**src/rtl/ps2_host_cmd_ctrl_if.sv**
```systemverilog
// PS/2 host command sequencer bus bundle.
// Groups the register-side command handshake, transmitter handshake,
// receive-decoder input, scan-code pass-through and response outputs.
// The master modport is the sequencer's view; slave is the peer side
// (register interface, transmitter, decoder, scan-code path).
interface ps2_host_cmd_ctrl_if;
    logic       cmd_valid;
    logic [7:0] cmd_byte;
    logic       cmd_has_arg;
    logic [7:0] cmd_arg;
    logic       cmd_ready;
    logic       tx_start;
    logic [7:0] tx_byte;
    logic       tx_busy;
    logic       tx_done;
    logic       rx_valid;
    logic [7:0] rx_byte;
    logic       pass_valid;
    logic [7:0] pass_byte;
    logic       rsp_valid;
    logic [1:0] rsp_status;
    logic       busy;

    modport master (
        input  cmd_valid, cmd_byte, cmd_has_arg, cmd_arg,
        input  tx_busy, tx_done, rx_valid, rx_byte,
        output cmd_ready, tx_start, tx_byte,
        output pass_valid, pass_byte, rsp_valid, rsp_status, busy
    );

    modport slave (
        output cmd_valid, cmd_byte, cmd_has_arg, cmd_arg,
        output tx_busy, tx_done, rx_valid, rx_byte,
        input  cmd_ready, tx_start, tx_byte,
        input  pass_valid, pass_byte, rsp_valid, rsp_status, busy
    );
endinterface

```
**src/rtl/ps2_host_cmd_ctrl.sv**
```systemverilog
// PS/2 host-to-device command sequencer.
// Sends a command byte (and optional argument byte) through the PS/2
// transmitter, consumes the device ACK/RESEND/ERROR responses, retries on
// RESEND, times out stalled phases and forwards every other received byte
// to the scan-code path.
// Optional build macro PS2_BAT_WAIT_EN: after the ACK of a 0xFF reset
// command, wait for the BAT completion byte 0xAA before reporting done.
module ps2_host_cmd_ctrl #(
    parameter int TIMEOUT_CYCLES = 200000,
    parameter int MAX_RETRY      = 3,
    parameter int TMR_W          = 18
) (
    input  logic                 clk,
    input  logic                 rst,
    ps2_host_cmd_ctrl_if.master  bus
);
    localparam int RW = $clog2(MAX_RETRY + 2);
    localparam logic [TMR_W-1:0] TMR_LAST = TMR_W'(TIMEOUT_CYCLES - 1);

    localparam logic [7:0] RSP_ACK    = 8'hFA;
    localparam logic [7:0] RSP_RESEND = 8'hFE;
    localparam logic [7:0] RSP_ERROR  = 8'hFC;
    localparam logic [7:0] CMD_RESET  = 8'hFF;
    localparam logic [7:0] BAT_OK     = 8'hAA;

    typedef enum logic [2:0] {
        IDLE,
        SEND_CMD,
        WAIT_ACK_CMD,
        SEND_ARG,
        WAIT_ACK_ARG,
        DONE,
        ERR
`ifdef PS2_BAT_WAIT_EN
        , WAIT_BAT
`endif
    } state_t;

    state_t           state;
    logic [TMR_W-1:0] timer;
    logic [RW-1:0]    retry_cnt;
    logic             sent;
    logic [7:0]       cmd_q;
    logic [7:0]       arg_q;
    logic             has_arg_q;
    logic             consume;

    logic             tx_start_q;
    logic [7:0]       tx_byte_q;
    logic             pass_valid_q;
    logic [7:0]       pass_byte_q;
    logic             rsp_valid_q;
    logic [1:0]       rsp_status_q;

    assign bus.cmd_ready  = (state == IDLE);
    assign bus.busy       = (state != IDLE);
    assign bus.tx_start   = tx_start_q;
    assign bus.tx_byte    = tx_byte_q;
    assign bus.pass_valid = pass_valid_q;
    assign bus.pass_byte  = pass_byte_q;
    assign bus.rsp_valid  = rsp_valid_q;
    assign bus.rsp_status = rsp_status_q;

    // Decide whether the byte now on the decoder is a response meant for us.
    always_comb begin
        consume = 1'b0;
        if (bus.rx_valid && (state == WAIT_ACK_CMD || state == WAIT_ACK_ARG))
            consume = (bus.rx_byte == RSP_ACK) || (bus.rx_byte == RSP_RESEND) ||
                      (bus.rx_byte == RSP_ERROR);
`ifdef PS2_BAT_WAIT_EN
        if (bus.rx_valid && state == WAIT_BAT)
            consume = (bus.rx_byte == BAT_OK) || (bus.rx_byte == RSP_ERROR);
`endif
    end

    // Command sequencer FSM with registered transmitter, pass-through and response outputs.
    always_ff @(posedge clk) begin
        if (rst) begin
            state        <= IDLE;
            timer        <= '0;
            retry_cnt    <= '0;
            sent         <= 1'b0;
            cmd_q        <= '0;
            arg_q        <= '0;
            has_arg_q    <= 1'b0;
            tx_start_q   <= 1'b0;
            tx_byte_q    <= '0;
            pass_valid_q <= 1'b0;
            pass_byte_q  <= '0;
            rsp_valid_q  <= 1'b0;
            rsp_status_q <= 2'b00;
        end else begin
            tx_start_q   <= 1'b0;
            rsp_valid_q  <= 1'b0;
            pass_valid_q <= bus.rx_valid && !consume;
            if (bus.rx_valid && !consume)
                pass_byte_q <= bus.rx_byte;

            case (state)
                IDLE: begin
                    if (bus.cmd_valid) begin
                        cmd_q     <= bus.cmd_byte;
                        arg_q     <= bus.cmd_arg;
                        has_arg_q <= bus.cmd_has_arg;
                        retry_cnt <= '0;
                        sent      <= 1'b0;
                        timer     <= '0;
                        state     <= SEND_CMD;
                    end
                end

                SEND_CMD, SEND_ARG: begin
                    timer <= timer + TMR_W'(1);
                    if (sent && bus.tx_done) begin
                        timer <= '0;
                        state <= (state == SEND_CMD) ? WAIT_ACK_CMD : WAIT_ACK_ARG;
                    end else if (timer == TMR_LAST) begin
                        timer        <= '0;
                        state        <= ERR;
                        rsp_valid_q  <= 1'b1;
                        rsp_status_q <= 2'b10;
                    end else if (!sent && !bus.tx_busy) begin
                        sent       <= 1'b1;
                        tx_start_q <= 1'b1;
                        tx_byte_q  <= (state == SEND_CMD) ? cmd_q : arg_q;
                    end
                end

                WAIT_ACK_CMD, WAIT_ACK_ARG: begin
                    timer <= timer + TMR_W'(1);
                    if (consume && bus.rx_byte == RSP_ACK) begin
                        timer <= '0;
                        if (state == WAIT_ACK_CMD && has_arg_q) begin
                            sent  <= 1'b0;
                            state <= SEND_ARG;
`ifdef PS2_BAT_WAIT_EN
                        end else if (state == WAIT_ACK_CMD && cmd_q == CMD_RESET) begin
                            state <= WAIT_BAT;
`endif
                        end else begin
                            state        <= DONE;
                            rsp_valid_q  <= 1'b1;
                            rsp_status_q <= 2'b00;
                        end
                    end else if (consume && bus.rx_byte == RSP_RESEND) begin
                        timer     <= '0;
                        retry_cnt <= retry_cnt + RW'(1);
                        if (retry_cnt == RW'(MAX_RETRY)) begin
                            state        <= ERR;
                            rsp_valid_q  <= 1'b1;
                            rsp_status_q <= 2'b01;
                        end else begin
                            sent  <= 1'b0;
                            state <= (state == WAIT_ACK_CMD) ? SEND_CMD : SEND_ARG;
                        end
                    end else if (consume) begin
                        timer        <= '0;
                        state        <= ERR;
                        rsp_valid_q  <= 1'b1;
                        rsp_status_q <= 2'b11;
                    end else if (timer == TMR_LAST) begin
                        timer        <= '0;
                        state        <= ERR;
                        rsp_valid_q  <= 1'b1;
                        rsp_status_q <= 2'b10;
                    end
                end

`ifdef PS2_BAT_WAIT_EN
                WAIT_BAT: begin
                    timer <= timer + TMR_W'(1);
                    if (consume && bus.rx_byte == BAT_OK) begin
                        timer        <= '0;
                        state        <= DONE;
                        rsp_valid_q  <= 1'b1;
                        rsp_status_q <= 2'b00;
                    end else if (consume) begin
                        timer        <= '0;
                        state        <= ERR;
                        rsp_valid_q  <= 1'b1;
                        rsp_status_q <= 2'b11;
                    end else if (timer == TMR_LAST) begin
                        timer        <= '0;
                        state        <= ERR;
                        rsp_valid_q  <= 1'b1;
                        rsp_status_q <= 2'b10;
                    end
                end
`endif

                DONE, ERR: begin
                    timer <= '0;
                    state <= IDLE;
                end

                default: begin
                    timer <= '0;
                    state <= IDLE;
                end
            endcase
        end
    end
endmodule

```
**src/flat_wrapper.sv**
```systemverilog
// flat-port wrapper written by rule: the top's interface ports become plain ports
module ps2_host_cmd_ctrl_flat 
#(
    parameter int TIMEOUT_CYCLES = 200000,
    parameter int MAX_RETRY      = 3,
    parameter int TMR_W          = 18
)
  (clk, rst, bus_cmd_valid, bus_cmd_byte, bus_cmd_has_arg, bus_cmd_arg, bus_tx_busy, bus_tx_done, bus_rx_valid, bus_rx_byte, bus_cmd_ready, bus_tx_start, bus_tx_byte, bus_pass_valid, bus_pass_byte, bus_rsp_valid, bus_rsp_status, bus_busy);
  ps2_host_cmd_ctrl_if bus_i ();
  input  logic clk;
  input  logic rst;
  input wire logic [$bits(bus_i.cmd_valid)-1:0] bus_cmd_valid;
  input wire logic [$bits(bus_i.cmd_byte)-1:0] bus_cmd_byte;
  input wire logic [$bits(bus_i.cmd_has_arg)-1:0] bus_cmd_has_arg;
  input wire logic [$bits(bus_i.cmd_arg)-1:0] bus_cmd_arg;
  input wire logic [$bits(bus_i.tx_busy)-1:0] bus_tx_busy;
  input wire logic [$bits(bus_i.tx_done)-1:0] bus_tx_done;
  input wire logic [$bits(bus_i.rx_valid)-1:0] bus_rx_valid;
  input wire logic [$bits(bus_i.rx_byte)-1:0] bus_rx_byte;
  output wire logic [$bits(bus_i.cmd_ready)-1:0] bus_cmd_ready;
  output wire logic [$bits(bus_i.tx_start)-1:0] bus_tx_start;
  output wire logic [$bits(bus_i.tx_byte)-1:0] bus_tx_byte;
  output wire logic [$bits(bus_i.pass_valid)-1:0] bus_pass_valid;
  output wire logic [$bits(bus_i.pass_byte)-1:0] bus_pass_byte;
  output wire logic [$bits(bus_i.rsp_valid)-1:0] bus_rsp_valid;
  output wire logic [$bits(bus_i.rsp_status)-1:0] bus_rsp_status;
  output wire logic [$bits(bus_i.busy)-1:0] bus_busy;
  assign bus_i.cmd_valid = bus_cmd_valid;
  assign bus_i.cmd_byte = bus_cmd_byte;
  assign bus_i.cmd_has_arg = bus_cmd_has_arg;
  assign bus_i.cmd_arg = bus_cmd_arg;
  assign bus_i.tx_busy = bus_tx_busy;
  assign bus_i.tx_done = bus_tx_done;
  assign bus_i.rx_valid = bus_rx_valid;
  assign bus_i.rx_byte = bus_rx_byte;
  assign bus_cmd_ready = bus_i.cmd_ready;
  assign bus_tx_start = bus_i.tx_start;
  assign bus_tx_byte = bus_i.tx_byte;
  assign bus_pass_valid = bus_i.pass_valid;
  assign bus_pass_byte = bus_i.pass_byte;
  assign bus_rsp_valid = bus_i.rsp_valid;
  assign bus_rsp_status = bus_i.rsp_status;
  assign bus_busy = bus_i.busy;
  ps2_host_cmd_ctrl #(.TIMEOUT_CYCLES(TIMEOUT_CYCLES), .MAX_RETRY(MAX_RETRY), .TMR_W(TMR_W)) u_core (.clk(clk), .rst(rst), .bus(bus_i));
endmodule
```
**config.mk**
```make
export PLATFORM = ihp-sg13g2
export DESIGN_NAME = ps2_host_cmd_ctrl_flat
export DESIGN_NICKNAME = d
export VERILOG_FILES = /design/src/rtl/ps2_host_cmd_ctrl_if.sv /design/src/rtl/ps2_host_cmd_ctrl.sv /design/src/flat_wrapper.sv
export SDC_FILE = /design/constraint.sdc
export NUM_CORES = 1
export LEC_CHECK = 0
export BUFFER_PORTS_ARGS = -buffer_cell sg13g2_buf_2
export CAP_MARGIN = 20
export CORE_MARGIN = 20
export CORE_UTILIZATION = 55
export CTS_BUF_LIST = sg13g2_buf_2
export DETAILED_ROUTE_END_ITERATION = 8
export PLACE_DENSITY = 0.76
export RECOVER_POWER = 25
export SETUP_SLACK_MARGIN = 0.5
export SLEW_MARGIN = 20
export SYNTH_ARGS = -nofsm -noshare
export SYNTH_HDL_FRONTEND = slang
export SYNTH_SLANG_ARGS = --single-unit
```
**constraint.sdc**
```tcl
create_clock -name clk -period 1.3 [get_ports clk]
set_input_delay 0.13 -clock clk [delete_from_list [all_inputs] [get_ports clk]]
set_output_delay 0.13 -clock clk [all_outputs]
set_load 0.1 [all_outputs]
```
[Yosys cells after proc, flatten, opt, wreduce, memory -nomap -nowiden]
Cells that the tools add are included.
Storage, ports and cells
  register bits after elaboration: 63
  bits in latches: 0
  RAM bits: 0
  bits in read-only memories: 0
  output and inout port bits: 23
  word-level logic and storage cells: 114
  memories: 0
Cells by class
  add/subtract/negate cells: 2
  $mul: 0
  divide/modulo/power cells: 0
  $lt $le $gt $ge: 0
  equality and inequality tests: 20
  shift operators: 0
  muxes and demuxes: 50
  bitwise gates (word level): 3
  reductions and logical operators: 26
Operators by type and width (count)
  18-bit two-way mux: 6
  18-bit one-hot mux with 3 select lines: 1
  3-bit two-way mux: 12
  8-bit equality test (second input constant): 3
  18-bit by 1-bit adder with 18-bit output (second input constant): 1
  18-bit equality test (second input constant): 1
  1-bit two-way mux: 17
  2-bit two-way mux: 8
  4-bit AND reduction: 3
  3-bit by 2-bit equality test with 1-bit output (second input constant): 3
  3-bit one-hot mux with 3 select lines: 1
  8-bit two-way mux: 1
  2-bit != test (second input constant): 4
  8-bit AND reduction: 1
  1-bit logical AND: 7
  3-bit != test (second input constant): 2
  3-bit one-hot mux with 2 select lines: 1
  3-bit nonzero test: 2
  2-bit by 1-bit != test with 1-bit output (second input constant): 2
  4-bit by 3-bit != test with 1-bit output (second input constant): 1
  2-bit one-hot mux with 2 select lines: 1
  2-bit nonzero test: 2
  2-bit OR reduction: 2
  4-bit OR reduction: 1
  other kinds (12): 18

[Depth between registers and ports, before layout]
Gate-level depths: netlist of the first run.
  depth in word-level cells: 8
  depth in mapped cells: 8

[Worst setup path after synthesis of the first run]
OpenSTA, ideal clock, no wires.
  path type: reg-to-reg
  start: register u_core.state[0]
  end: register u_core.timer[7]
  setup time: 121 ps
  arrival time: 2013 ps
  data required time: 1179 ps
  path slack: -834 ps
  stages on the path, launching flop included: 8
  period minus slack after synthesis: 2134 ps
  cell sequence: dfrbpq_1 > buf_4 > nor3_2 > inv_1 > nor2_1 > o21ai_1 > buf_2 > nor2_1
On the way
  elaborated cells between the ends (all ways): 17
  those cells by class: eq/ne (5); mux (5); reduce/logical (7)
RTL lines
  start: declaration: RTL line ps2_host_cmd_ctrl.sv:39  | state_t state;
  start signal: assignment: RTL line ps2_host_cmd_ctrl.sv:116  | state <= (state == SEND_CMD) ? WAIT_ACK_CMD : WAIT_ACK_ARG;
  start signal: assignment: RTL line ps2_host_cmd_ctrl.sv:154  | state <= (state == WAIT_ACK_CMD) ? SEND_CMD : SEND_ARG;
  3-bit zero test *
  net bus_cmd_ready: RTL line flat_wrapper.sv:20  | output wire logic [$bits(bus_i.cmd_ready)-1:0] bus_cmd_ready;
  18-bit one-hot mux with 3 select lines / 2-bit != test (equally long branches)
  end signal: assignment: RTL line ps2_host_cmd_ctrl.sv:113  | timer <= timer + TMR_W'(1);
  end signal: assignment: RTL line ps2_host_cmd_ctrl.sv:130  | timer <= timer + TMR_W'(1);
  end: declaration: RTL line ps2_host_cmd_ctrl.sv:40  | logic [TMR_W-1:0] timer;
The timed path passes the listed nets; every way through them passes the cells marked *.
A chain may end at the register's enable or synchronous reset.

[Final worst setup path of the first run]
  start: register u_core.state[2]
  end: register u_core.pass_byte_q[1], in the netlist u_core.bus.pass_byte[1]
On the way
  longest elaborated chain between the ends: 6
  elaborated cells between the ends (all ways): 7
  those cells by class: eq/ne (2); mux (1); reduce/logical (4)
Ends and longest elaborated chain
  3-bit by 2-bit equality test with 1-bit output / 3-bit equality test (equally long branches): RTL line ps2_host_cmd_ctrl.sv:67  | if (bus.rx_valid && (state == WAIT_ACK_CMD || state == WAIT_ACK_ARG))
  1-bit logical OR *: RTL line ps2_host_cmd_ctrl.sv:67
  1-bit logical AND *: RTL line ps2_host_cmd_ctrl.sv:67
  1-bit two-way mux *: RTL line ps2_host_cmd_ctrl.sv:67
  1-bit zero test *: RTL line ps2_host_cmd_ctrl.sv:96  | if (bus.rx_valid && !consume)
  1-bit logical AND *: RTL line ps2_host_cmd_ctrl.sv:96
  end signal: assignment: RTL line ps2_host_cmd_ctrl.sv:97  | pass_byte_q <= bus.rx_byte;
  end: declaration: RTL line ps2_host_cmd_ctrl.sv:51  | logic [7:0] pass_byte_q;
Mark *: on every way between the ends. The rest lies on a longest branch, timed or not.

==> out/qor.txt, run 1 <==
outcome: finished with violations
failing checks: max-fanout violations, negative setup slack
max-fanout violation count: 1
Least-Margin Pin Slew: 436 ps
Top FF cell, synth: dfrbpq_1
Worst Path Class, Setup: reg -> reg
vias in the first global route: 3195
synthesis-to-finish area growth: 58.1%
clk sinks: 63
1st-pass router iterations: 6
Power, Total: 0.00452 W
root buf cell: buf_2
min-delay src: rst
Avg Vias per Cell: 6.32
minimum clock period: 1380 ps
total CTS buffers: 17
WL/cell: 30.2 um
FF+latch count, synth: 63
core footprint: 10100 um2
CTS clk-pin slew, worst paths: 80 ps
Clock Path Buffers: 2
final wirelength: 18900 um
Final Hold Fails: 0
top post-synthesis cells by area: dfrbpq_1 53%, nand2_1 8.4%, nor2_1 6.3%, a21oi_1 5.3%, o21ai_1 2.6%
TNS Setup: -188 ps
crit-path cells: xnor2_1, buf_2, nor2_2, nand2_2, buf_2, nand2_2, buf_1, buf_1, nand2_1, a21oi_1
unrepaired setup endpoints after global routing: yes
fin crit share: 106%
Critical Path AT: 1590 ps
first-pass GRT wire length: 20600 um
Die H: 143 um
Post-Syn Area per Cell: 16.2 um2
Syn Inst Count: 363
Min-Delay Path Class: in -> reg
fmax: 726 MHz
leakage power: 156 nW
I/O Pins: 54
Worst setup SP type: register
Clock Skews: 27.2 ps
Hold Slack: 49.1 ps
Metal3 wire len: 6410 um
FP Rows: 26
Slowest-stage cell, CP: dfrbpq_2
diodes inserted: 0
Distinct cells, synth: 33
Metal4 wire length: 2580 um
dpl hpwl: 8600 um
CTS H-Tree Depth: 4
share of cells above drive strength 1: 40.3%
Die ar.: 20500 um2
pre-CTS setup slack: 7.79 ps
Setup-failing EPs final: 5
TritonCTS clock tree: built
synth warn: 1
slowest stage delay, CP: 230 ps
width of the chip: 143 um
r2r startpoint: u_core.state[2]$_SDFFE_PP0P_
final core utilization: 91.8%
post-route ant nets: 0
dominant cell type by area after synthesis: dfrbpq_1
WP buf/inv: 4
RD Place Congestion: 0.495
Initial Utilization: 58.1%
CP Launch Point: u_core.state[2]$_SDFFE_PP0P_
tap cells: 0
Worst Setup End Kind: register
layout net count: 645
Synth top area share: 52.6%
drc violations: 0
power per cell area: 488 nW/um2
post-synthesis sequential area ratio: 52.6%
wire length on Metal2: 9880 um
total vias in the final route: 3957
total global routing overflow: 0
WP data required: 1510 ps
Max FO, Critical Path: 6
initial drt markers: 490
initial antenna violation count: 0
Max-Slew Margin vs Limit: 82.6%
Top delay family on crit path: buffers and inverters
VDD IR-drop max: 7.96 mV
final worst slack: -76.9 ps
Clock Latency Late Sink: 340 ps
Port Buffers: 53
all-layer global routing usage: 9.25%
Max-Cap Viols: 0
Mapped Area: 5860 um2
fin. max-slew vios: 0
largest net degree at the start of global routing: 17
[tightest hold or removal path, delay by kind of cell]
kind | cells | cell delay, ps
buffers and inverters | 2 | 120
AO/OA/AOI/OAI | 2 | 80
[worst paths after layout]
check / to / slack (ps) / cells past startpoint
setup / recovery: u_core.bus.pass_byte[1]$_SDFFE_PP0P_ / -80 / 10
hold / removal: u_core.timer[0]$_SDFFE_PP0P_ / 50 / 4
setup reg to reg: u_core.bus.pass_byte[1]$_SDFFE_PP0P_ / -80 / 10
hold reg to reg: u_core.cmd_q[4]$_SDFFE_PP0P_ / 310 / 2
[cell type report]
cell class | instances | area, um2
Fill cell | 222 | 826
Timing Repair Buffer | 185 | 2310
Inverter | 12 | 70.8
Clock buffer | 30 | 272
Clock inverter | 1 | 5.44
Tie cell | 63 | 457
Sequential cell | 63 | 3140
Multi-Input combinational cell | 272 | 3020
[cell families (layout without fill, tap and decap cells)]
kind of cell / after synthesis / count (layout) / synth area share [%]
XOR/XNOR: 17 / 17 / 4.21
other: 1 / 63 / 0.124
buffers and inverters: 27 / 228 / 3.62
AND/OR/NAND/NOR: 189 / 189 / 27.5
AO/OA/AOI/OAI: 58 / 58 / 9.44
flip-flops: 63 / 63 / 52.6
multiplexers: 8 / 8 / 2.48
[per-layer routing]
layer / track usage [%] / share of wire, % / vias up
Metal5: 0 / 0.16 / -
Metal4: 0.461 / 14 / 8
Metal3: 12.2 / 34 / 351
Metal2: 26.1 / 52 / 1885
Metal1: - / - / 1713
[power breakdown]
part / switching (W) / total [W] / internal [W]
clock: 0.000526 / 0.000971 / 0.000445
combinational: 0.000454 / 0.000798 / 0.000344
sequential: 0.0000443 / 0.00275 / 0.00271
[Yosys cell counts (all sizes together), types with 7 or more instances]
cell type	count
nor2	51
inv	12
xnor2	7
o21ai	17
and2	8
nand2	70
nand3	8
nor3	18
a21oi	34
mux2	8
buf	15
dfrbpq	63
xor2	10
[stage by stage]
step / std cells / cell area [um2]
2_1_floorplan: 425 / 6410
3_3_place_gp: 497 / 6960
3_5_place_dp: 497 / 6960
4_1_cts: 593 / 8690
5_1_grt: 626 / 9270
6_report: 626 / 9270
[sequential cells by signal, indices dropped and copies added (netlist names)]
register               flops
u_core.arg_q               8
u_core.bus.pass_byte       8
u_core.bus.pass_valid      1
u_core.bus.rsp_status      2
u_core.bus.rsp_valid       1
u_core.bus.tx_byte         8
u_core.bus.tx_start        1
u_core.cmd_q               8
u_core.has_arg_q           1
u_core.retry_cnt           3
u_core.sent                1
u_core.state               3
u_core.timer              18
[layout by cell type, fill, tap and decap left out, types with 2 or more instances in the layout]
cell type and n:
buf_2 75, and2_2 2, nor2b_2 2, mux2_1 8, a21o_1 4, and3_1 2, dlygate4sd3_1 26, or4_1 3
xnor2_1 7, or2_1 2, nand4_1 6, a21oi_2 19, tiehi 63, nand2_2 33, nand2b_1 5, o21ai_1 17
dfrbpq_2 27, nand2_1 37, nor2_1 14, a221oi_1 2, buf_16 5, and4_1 2, xor2_1 10, dfrbpq_1 36
buf_8 26, nand3_1 8, nor2_2 37, buf_4 5, nor4_2 3, and2_1 6, nor3_2 15, buf_1 78
a21oi_1 15, inv_1 12, nor3_1 3, nor4_1 2, nor2b_1 4
[timing repair]
item | in CTS | in global routing
hold endpoints to repair | 27 | 1
gates resized for setup | 134 | 77
hold buffers | 25 | 1
setup endpoints to repair | 86 | 86
pin swaps | 43 | 56
gates cloned | 0 | 0
setup buffers | 40 | 32
Note: power is estimated with default switching activity, not from simulation.
==> run 2: changes to the inputs <==
ABC_AREA = 1   (was not set)
PLACE_DENSITY = 0.77   (was 0.76)
==> run 2 against run 1 <==
The run still ends with max-fanout violations, negative setup slack unresolved; flip-flop and latch count did not move; total power increased by 9.9%; cell count up 10%; area after synthesis down 1.4%; synthesized cell count grew 7.2%; sequential share of layout area shrank 2.1 points; maximum frequency is 13% lower; combinational power grew 35%; clock skew fell by 8.7 ps.
==> out/qor.txt, run 2 <==
outcome: finished with violations
failing checks: max-fanout violations, negative setup slack
Die ar.: 20300 um2
slowest stage delay, CP: 220 ps
diodes inserted: 0
final core utilization: 98.4%
Synth top area share: 53.4%
Setup-failing EPs final: 42
total global routing overflow: 0
all-layer global routing usage: 9.99%
Initial Utilization: 57.6%
WP buf/inv: 4
Avg Vias per Cell: 6.79
drc violations: 0
Power, Total: 0.00497 W
WL/cell: 35.4 um
total vias in the final route: 4691
Distinct cells, synth: 25
Worst Path Class, Setup: reg -> reg
Clock Skews: 18.5 ps
Die H: 143 um
total CTS buffers: 17
final worst slack: -286 ps
post-synthesis sequential area ratio: 53.4%
FP Rows: 26
vias in the first global route: 3311
Slowest-stage cell, CP: nand3_1
most common cell after layout, fill and taps aside: buf_1
Largest register FFs: 18
Least-Margin Pin Slew: 441 ps
CTS clk-pin slew, worst paths: 80 ps
Top FF cell, synth: dfrbpq_1
CTS H-Tree Depth: 4
WP data required: 1540 ps
initial drt markers: 739
root buf cell: buf_2
Syn Inst Count: 389
final wirelength: 24500 um
Post-Syn Area per Cell: 14.9 um2
fmax: 631 MHz
crit-path most repeated cell: buf_8
Hold Slack: 36.3 ps
share of cells above drive strength 1: 37.0%
Critical Path AT: 1830 ps
Top reg by flops: u_core.timer
TritonCTS clock tree: built
first-pass GRT wire length: 22100 um
unrepaired setup endpoints after global routing: yes
Top delay family on crit path: simple AND/OR/NAND/NOR gates
synthesis-to-finish area growth: 71.0%
width of the chip: 143 um
minimum clock period: 1590 ps
synth warn: 1
max-fanout violation count: 1
RD Place Congestion: 0.516
1st-pass router iterations: 5
top post-synthesis cells by area: dfrbpq_1 53%, a21oi_1 7.8%, o21ai_1 6.6%, nor2_1 5.5%, inv_1 4.9%
Max-Cap Viols: 0
initial antenna violation count: 0
layout net count: 709
Max-Slew Margin vs Limit: 82.4%
dpl hpwl: 8500 um
Final Hold Fails: 0
Worst setup SP type: register
core footprint: 10000 um2
fin. max-slew vios: 0
Min-Delay Path Class: in -> reg
VDD IR-drop max: 7.57 mV
crit-path cells: inv_1, nand2b_1, nor3_1, nand3_1, buf_1, nand2_2, nor3_2, buf_8, buf_8, o21ai_1, a21oi_2
Clock Path Buffers: 2
clk sinks: 63
I/O Pins: 54
power per cell area: 502 nW/um2
most frequent cells in the layout: 100 x buf_1, 85 x buf_2, 63 x tiehi
largest net degree at the start of global routing: 17
leakage power: 158 nW
most frequent cells after synthesis: 63 x dfrbpq_1, 52 x inv_1, 50 x a21oi_1
Port Buffers: 53
TNS Setup: -5830 ps
post-route ant nets: 0
Max FO, Critical Path: 5
Mapped Area: 5780 um2
count leader, synth: dfrbpq_1
fin crit share: 122%
Clock Latency Late Sink: 360 ps
tap cells: 0
dominant cell type by area after synthesis: dfrbpq_1
FF+latch count, synth: 63
Worst Setup End Kind: register
==> run 2: changes by cell type in the layout (fill, tap and decap cells not counted), moves of 11 or more <==
cell	before	now
a21oi_1	15	29
buf_1	78	100
o21ai_1	17	42
nand2_2	33	16
buf_16	5	22
nor2_1	14	25
inv_1	12	45
==> run 2: repair_timing <==
action / CTS / global route
gates resized for setup: 112 / 86
setup buffers: 71 / 41
hold buffers: 12 / 11
hold endpoints to repair: 13 / 11
pin swaps: 33 / 31
setup endpoints to repair: 86 / 86
==> run 2: worst paths after layout <==
| check | from | to | slack, ps | depth (start not counted) |
|---|---|---|---|---|
| worst max register to register | u_core.timer[14]$_SDFFE_PP0P_ | u_core.bus.tx_byte[5]$_SDFFE_PP0P_ | -290 | 11 |
| worst min-delay path | bus_rx_byte[3] | u_core.bus.pass_byte[3]$_SDFFE_PP0P_ | 40 | 3 |
| worst min register to register | u_core.arg_q[5]$_SDFFE_PP0P_ | u_core.arg_q[5]$_SDFFE_PP0P_ | 340 | 2 |
| worst max-delay path | u_core.timer[14]$_SDFFE_PP0P_ | u_core.bus.tx_byte[5]$_SDFFE_PP0P_ | -290 | 11 |
==> run 2: layer usage <==
metal   vias to the layer above  wire [um]  GRT usage (%)
Metal1                     1842          -              -
Metal2                     2181      10700           29.1
Metal3                      645       8420           12.5
Metal4                       23       5220          0.630
Metal5                        -        159              0
==> run 2: kinds of logic after synthesis <==
logic type             share of synthesized area [%]
flip-flops                                      53.4
other                                          0.125
AND/OR/NAND/NOR                                 24.1
buffers and inverters                           7.72
AO/OA/AOI/OAI                                   14.7
==> run 2: per-stage QoR <==
step / area, um2 / setup WS (ps) / std cells
2_1_floorplan: 6390 / 16.4 / 451
3_3_place_gp: 6990 / 12.4 / 524
3_5_place_dp: 6990 / -21.7 / 524
4_1_cts: 8650 / 85.5 / 639
5_1_grt: 9890 / -291 / 691
6_report: 9890 / -286 / 691
==> run 2: final cells by class <==
type | instances | area (um2)
sequential | 63 | 3130
timing repair buffer | 219 | 3040
multi-input combinational | 255 | 2590
tie | 63 | 457
inverter | 59 | 381
clock buffer | 31 | 281
fill | 65 | 160
clock inverter | 1 | 5.44
==> run 2: worst reg2reg max path, stage by stage (launching register included) <==
cell and delay, ps:
dfrbpq_1 200, inv_1 90, nand2b_1 120, nor3_1 180, nand3_1 230, buf_1 150, nand2_2 60, nor3_2 40
buf_8 90, buf_8 80, o21ai_1 170, a21oi_2 70
==> run 2: power by group <==
| group | internal [W] | switching [W] |
|---|---|---|
| combinational | 0.000480 | 0.000597 |
| clock | 0.000461 | 0.000628 |
| sequential | 0.00273 | 0.0000673 |
| total | 0.00367 | 0.00129 |
==> run 3: changes to the inputs <==
CORE_UTILIZATION = 31   (was 55)
PLACE_DENSITY = 0.46   (was 0.77)
==> run 3 against run 2 <==
The run ends with max-fanout violations unresolved; global-route usage decreased by 4.3 points; worst hold slack better by 14 ps; design area shrank 0.37%; utilization is 44 points lower; die area increased by 53%; sequential share of layout area fell by 0.12 points; via count shrank 31%; combinational power down 10%; register-to-register slack better by 350 ps; flip-flop and latch count stayed put; clock skew is 9.7 ps lower; count of clock-buffer cells in the layout unchanged; largest power group unchanged.
==> out/qor.txt, run 3 (synthesized netlist as in run 2, its figures left out) <==
final wirelength: 13000 um
Die ar.: 31200 um2
Max FO, Critical Path: 4
NetSw: 0.00103 W
Setup-failing EPs final: 0
Avg Vias per Cell: 4.81
clock share of power: 20.3%
fin crit share: 95.3%
most frequent cells in the layout: 85 x buf_1, 77 x buf_2, 63 x tiehi
Layout Cells excl Fill: 672
total global routing overflow: 0
Sw Share: 21.8%
Max-Cap Viols: 0
Largest register FFs: 18
Int Power: 0.00369 W
all-layer global routing usage: 5.68%
dpl hpwl: 8850 um
VDD IR-drop max: 9.28 mV
Die H: 177 um
Comb power frac: 20.6%
minimum clock period: 1240 ps
synthesis-to-finish area growth: 70.3%
Initial Utilization: 32.1%
clk sinks: 63
WP data required: 1500 ps
CTS H-Tree Depth: 4
max-fanout violation count: 1
power per cell area: 478 nW/um2
Cells on Worst Hold Path: 3
final core utilization: 54.6%
Final Hold Fails: 0
first-pass GRT wire length: 20100 um
Min-Delay Path Class: in -> reg
Least-Margin Pin Slew: 419 ps
Port Buffers: 53
RD Place Congestion: 0.505
fmax: 807 MHz
Hold Slack: 49.9 ps
failing checks: max-fanout violations
diodes inserted: 0
width of the chip: 177 um
power share of the sequential group: 59.1%
Clock Skews: 8.80 ps
final worst slack: 61.5 ps
WL/cell: 19.4 um
share of cells above drive strength 1: 34.5%
leakage power: 590 nW
Filler Cell Count: 1041
drc violations: 0
initial drt markers: 75
largest net degree at the start of global routing: 17
total vias in the final route: 3232
core footprint: 18000 um2
most common cell after layout, fill and taps aside: buf_1
Worst setup SP type: register
pre-CTS setup slack: -43.6 ps
fin. max-slew vios: 0
Clock Latency Late Sink: 330 ps
TritonCTS clock tree: built
unrepaired setup endpoints after global routing: yes
Cell Count Post-Placement: 531
root buf cell: buf_2
r2r worst-path depth: 11
I/O Pins: 54
vias in the first global route: 3354
tap cells: 0
post-route ant nets: 0
Worst Setup End Kind: register
Clock Path Buffers: 2
total CTS buffers: 17
Worst Path Class, Setup: reg -> reg
outcome: finished with violations
FP Rows: 35
CTS clk-pin slew, worst paths: 70 ps
layout net count: 690
Max-Slew Margin vs Limit: 83.3%
Critical Path AT: 1440 ps
Top reg by flops: u_core.timer
initial antenna violation count: 0
1st-pass router iterations: 4
run 3: changes by cell type in the layout (fill, tap and decap cells not counted), moves of 4 or more:
cell / change
nor2_2: -4
nor3_1: +6
buf_8: -4
buf_2: -8
dfrbpq_2: -13
dfrbpq_1: +13
nor2_1: +4
buf_16: +6
nor3_2: -6
buf_1: -15
run 3: final timing paths:
path	start	end	slack, ps
min reg2reg	u_core.retry_cnt[1]$_SDFFE_PP0P_	u_core.retry_cnt[1]$_SDFFE_PP0P_	300
max	u_core.state[2]$_SDFFE_PP0P_	u_core.sent$_SDFFE_PP0P_	60
min	bus_rx_byte[1]	u_core.bus.pass_byte[1]$_SDFFE_PP0P_	50
max reg2reg	u_core.state[2]$_SDFFE_PP0P_	u_core.sent$_SDFFE_PP0P_	60
run 3: metal layers:
metal | global-route usage [%] | wire length (um) | vias to the layer above
Metal4 | 0.0586 | 344 | 0
Metal5 | 0 | 0 | -
Metal3 | 8.70 | 5300 | 66
Metal1 | - | - | 1805
Metal2 | 14.7 | 7400 | 1361
run 3: final cells by class:
| class | count | area (um2) | share of cell area [%] |
|---|---|---|---|
| flip-flops and latches | 63 | 3110 | 31.6 |
| repair buffers | 200 | 3070 | 31.1 |
| multi-input cells | 255 | 2540 | 25.8 |
| tie cells | 63 | 457 | 4.64 |
| inverters | 59 | 388 | 3.94 |
| clock buffers | 31 | 281 | 2.85 |
| clock inverters | 1 | 5.44 | 0.0552 |
run 3: power groups by stage:
stage	clock [W]	sequential, W	combinational, W
6_report	0.000955	0.00279	0.000971
3_5_place_dp	0	0.00281	0.000577
3_3_place_gp	0	0.00281	0.000577
4_1_cts	0.000994	0.00279	0.000815
5_1_grt	0.00109	0.00279	0.00104
2_1_floorplan	0	0.00294	0.000273
run 3: per-stage QoR:
| stage | TNS [ps] | area (um2) | power, W |
|---|---|---|---|
| 6_report | 0 | 9850 | 0.00471 |
| 5_1_grt | -38.4 | 9850 | 0.00492 |
| 4_1_cts | 0 | 8960 | 0.00460 |
| 3_5_place_dp | -63.0 | 7090 | 0.00339 |
| 3_3_place_gp | -4.88 | 7090 | 0.00339 |
| 2_1_floorplan | 0 | 6390 | 0.00322 |
run 3: what timing repair did:
item | in CTS | in global routing
gates resized for setup | 118 | 75
endpoints found under the hold margin | 20 | 4
gates cloned | 0 | 0
setup buffers | 62 | 24
endpoints found under the setup margin | 86 | 86
pin swaps | 29 | 23
hold buffers | 19 | 4
run 3: critical path, stage by stage (launching register included):
cell and delay, ps:
dfrbpq_2 210, inv_1 70, nor3_2 110, nor2_2 80
nor3_2 150, buf_1 120, nand2_2 50, nor2_2 100
nor2_1 80, nand3_1 40, nand2_1 50, nor2_1 60
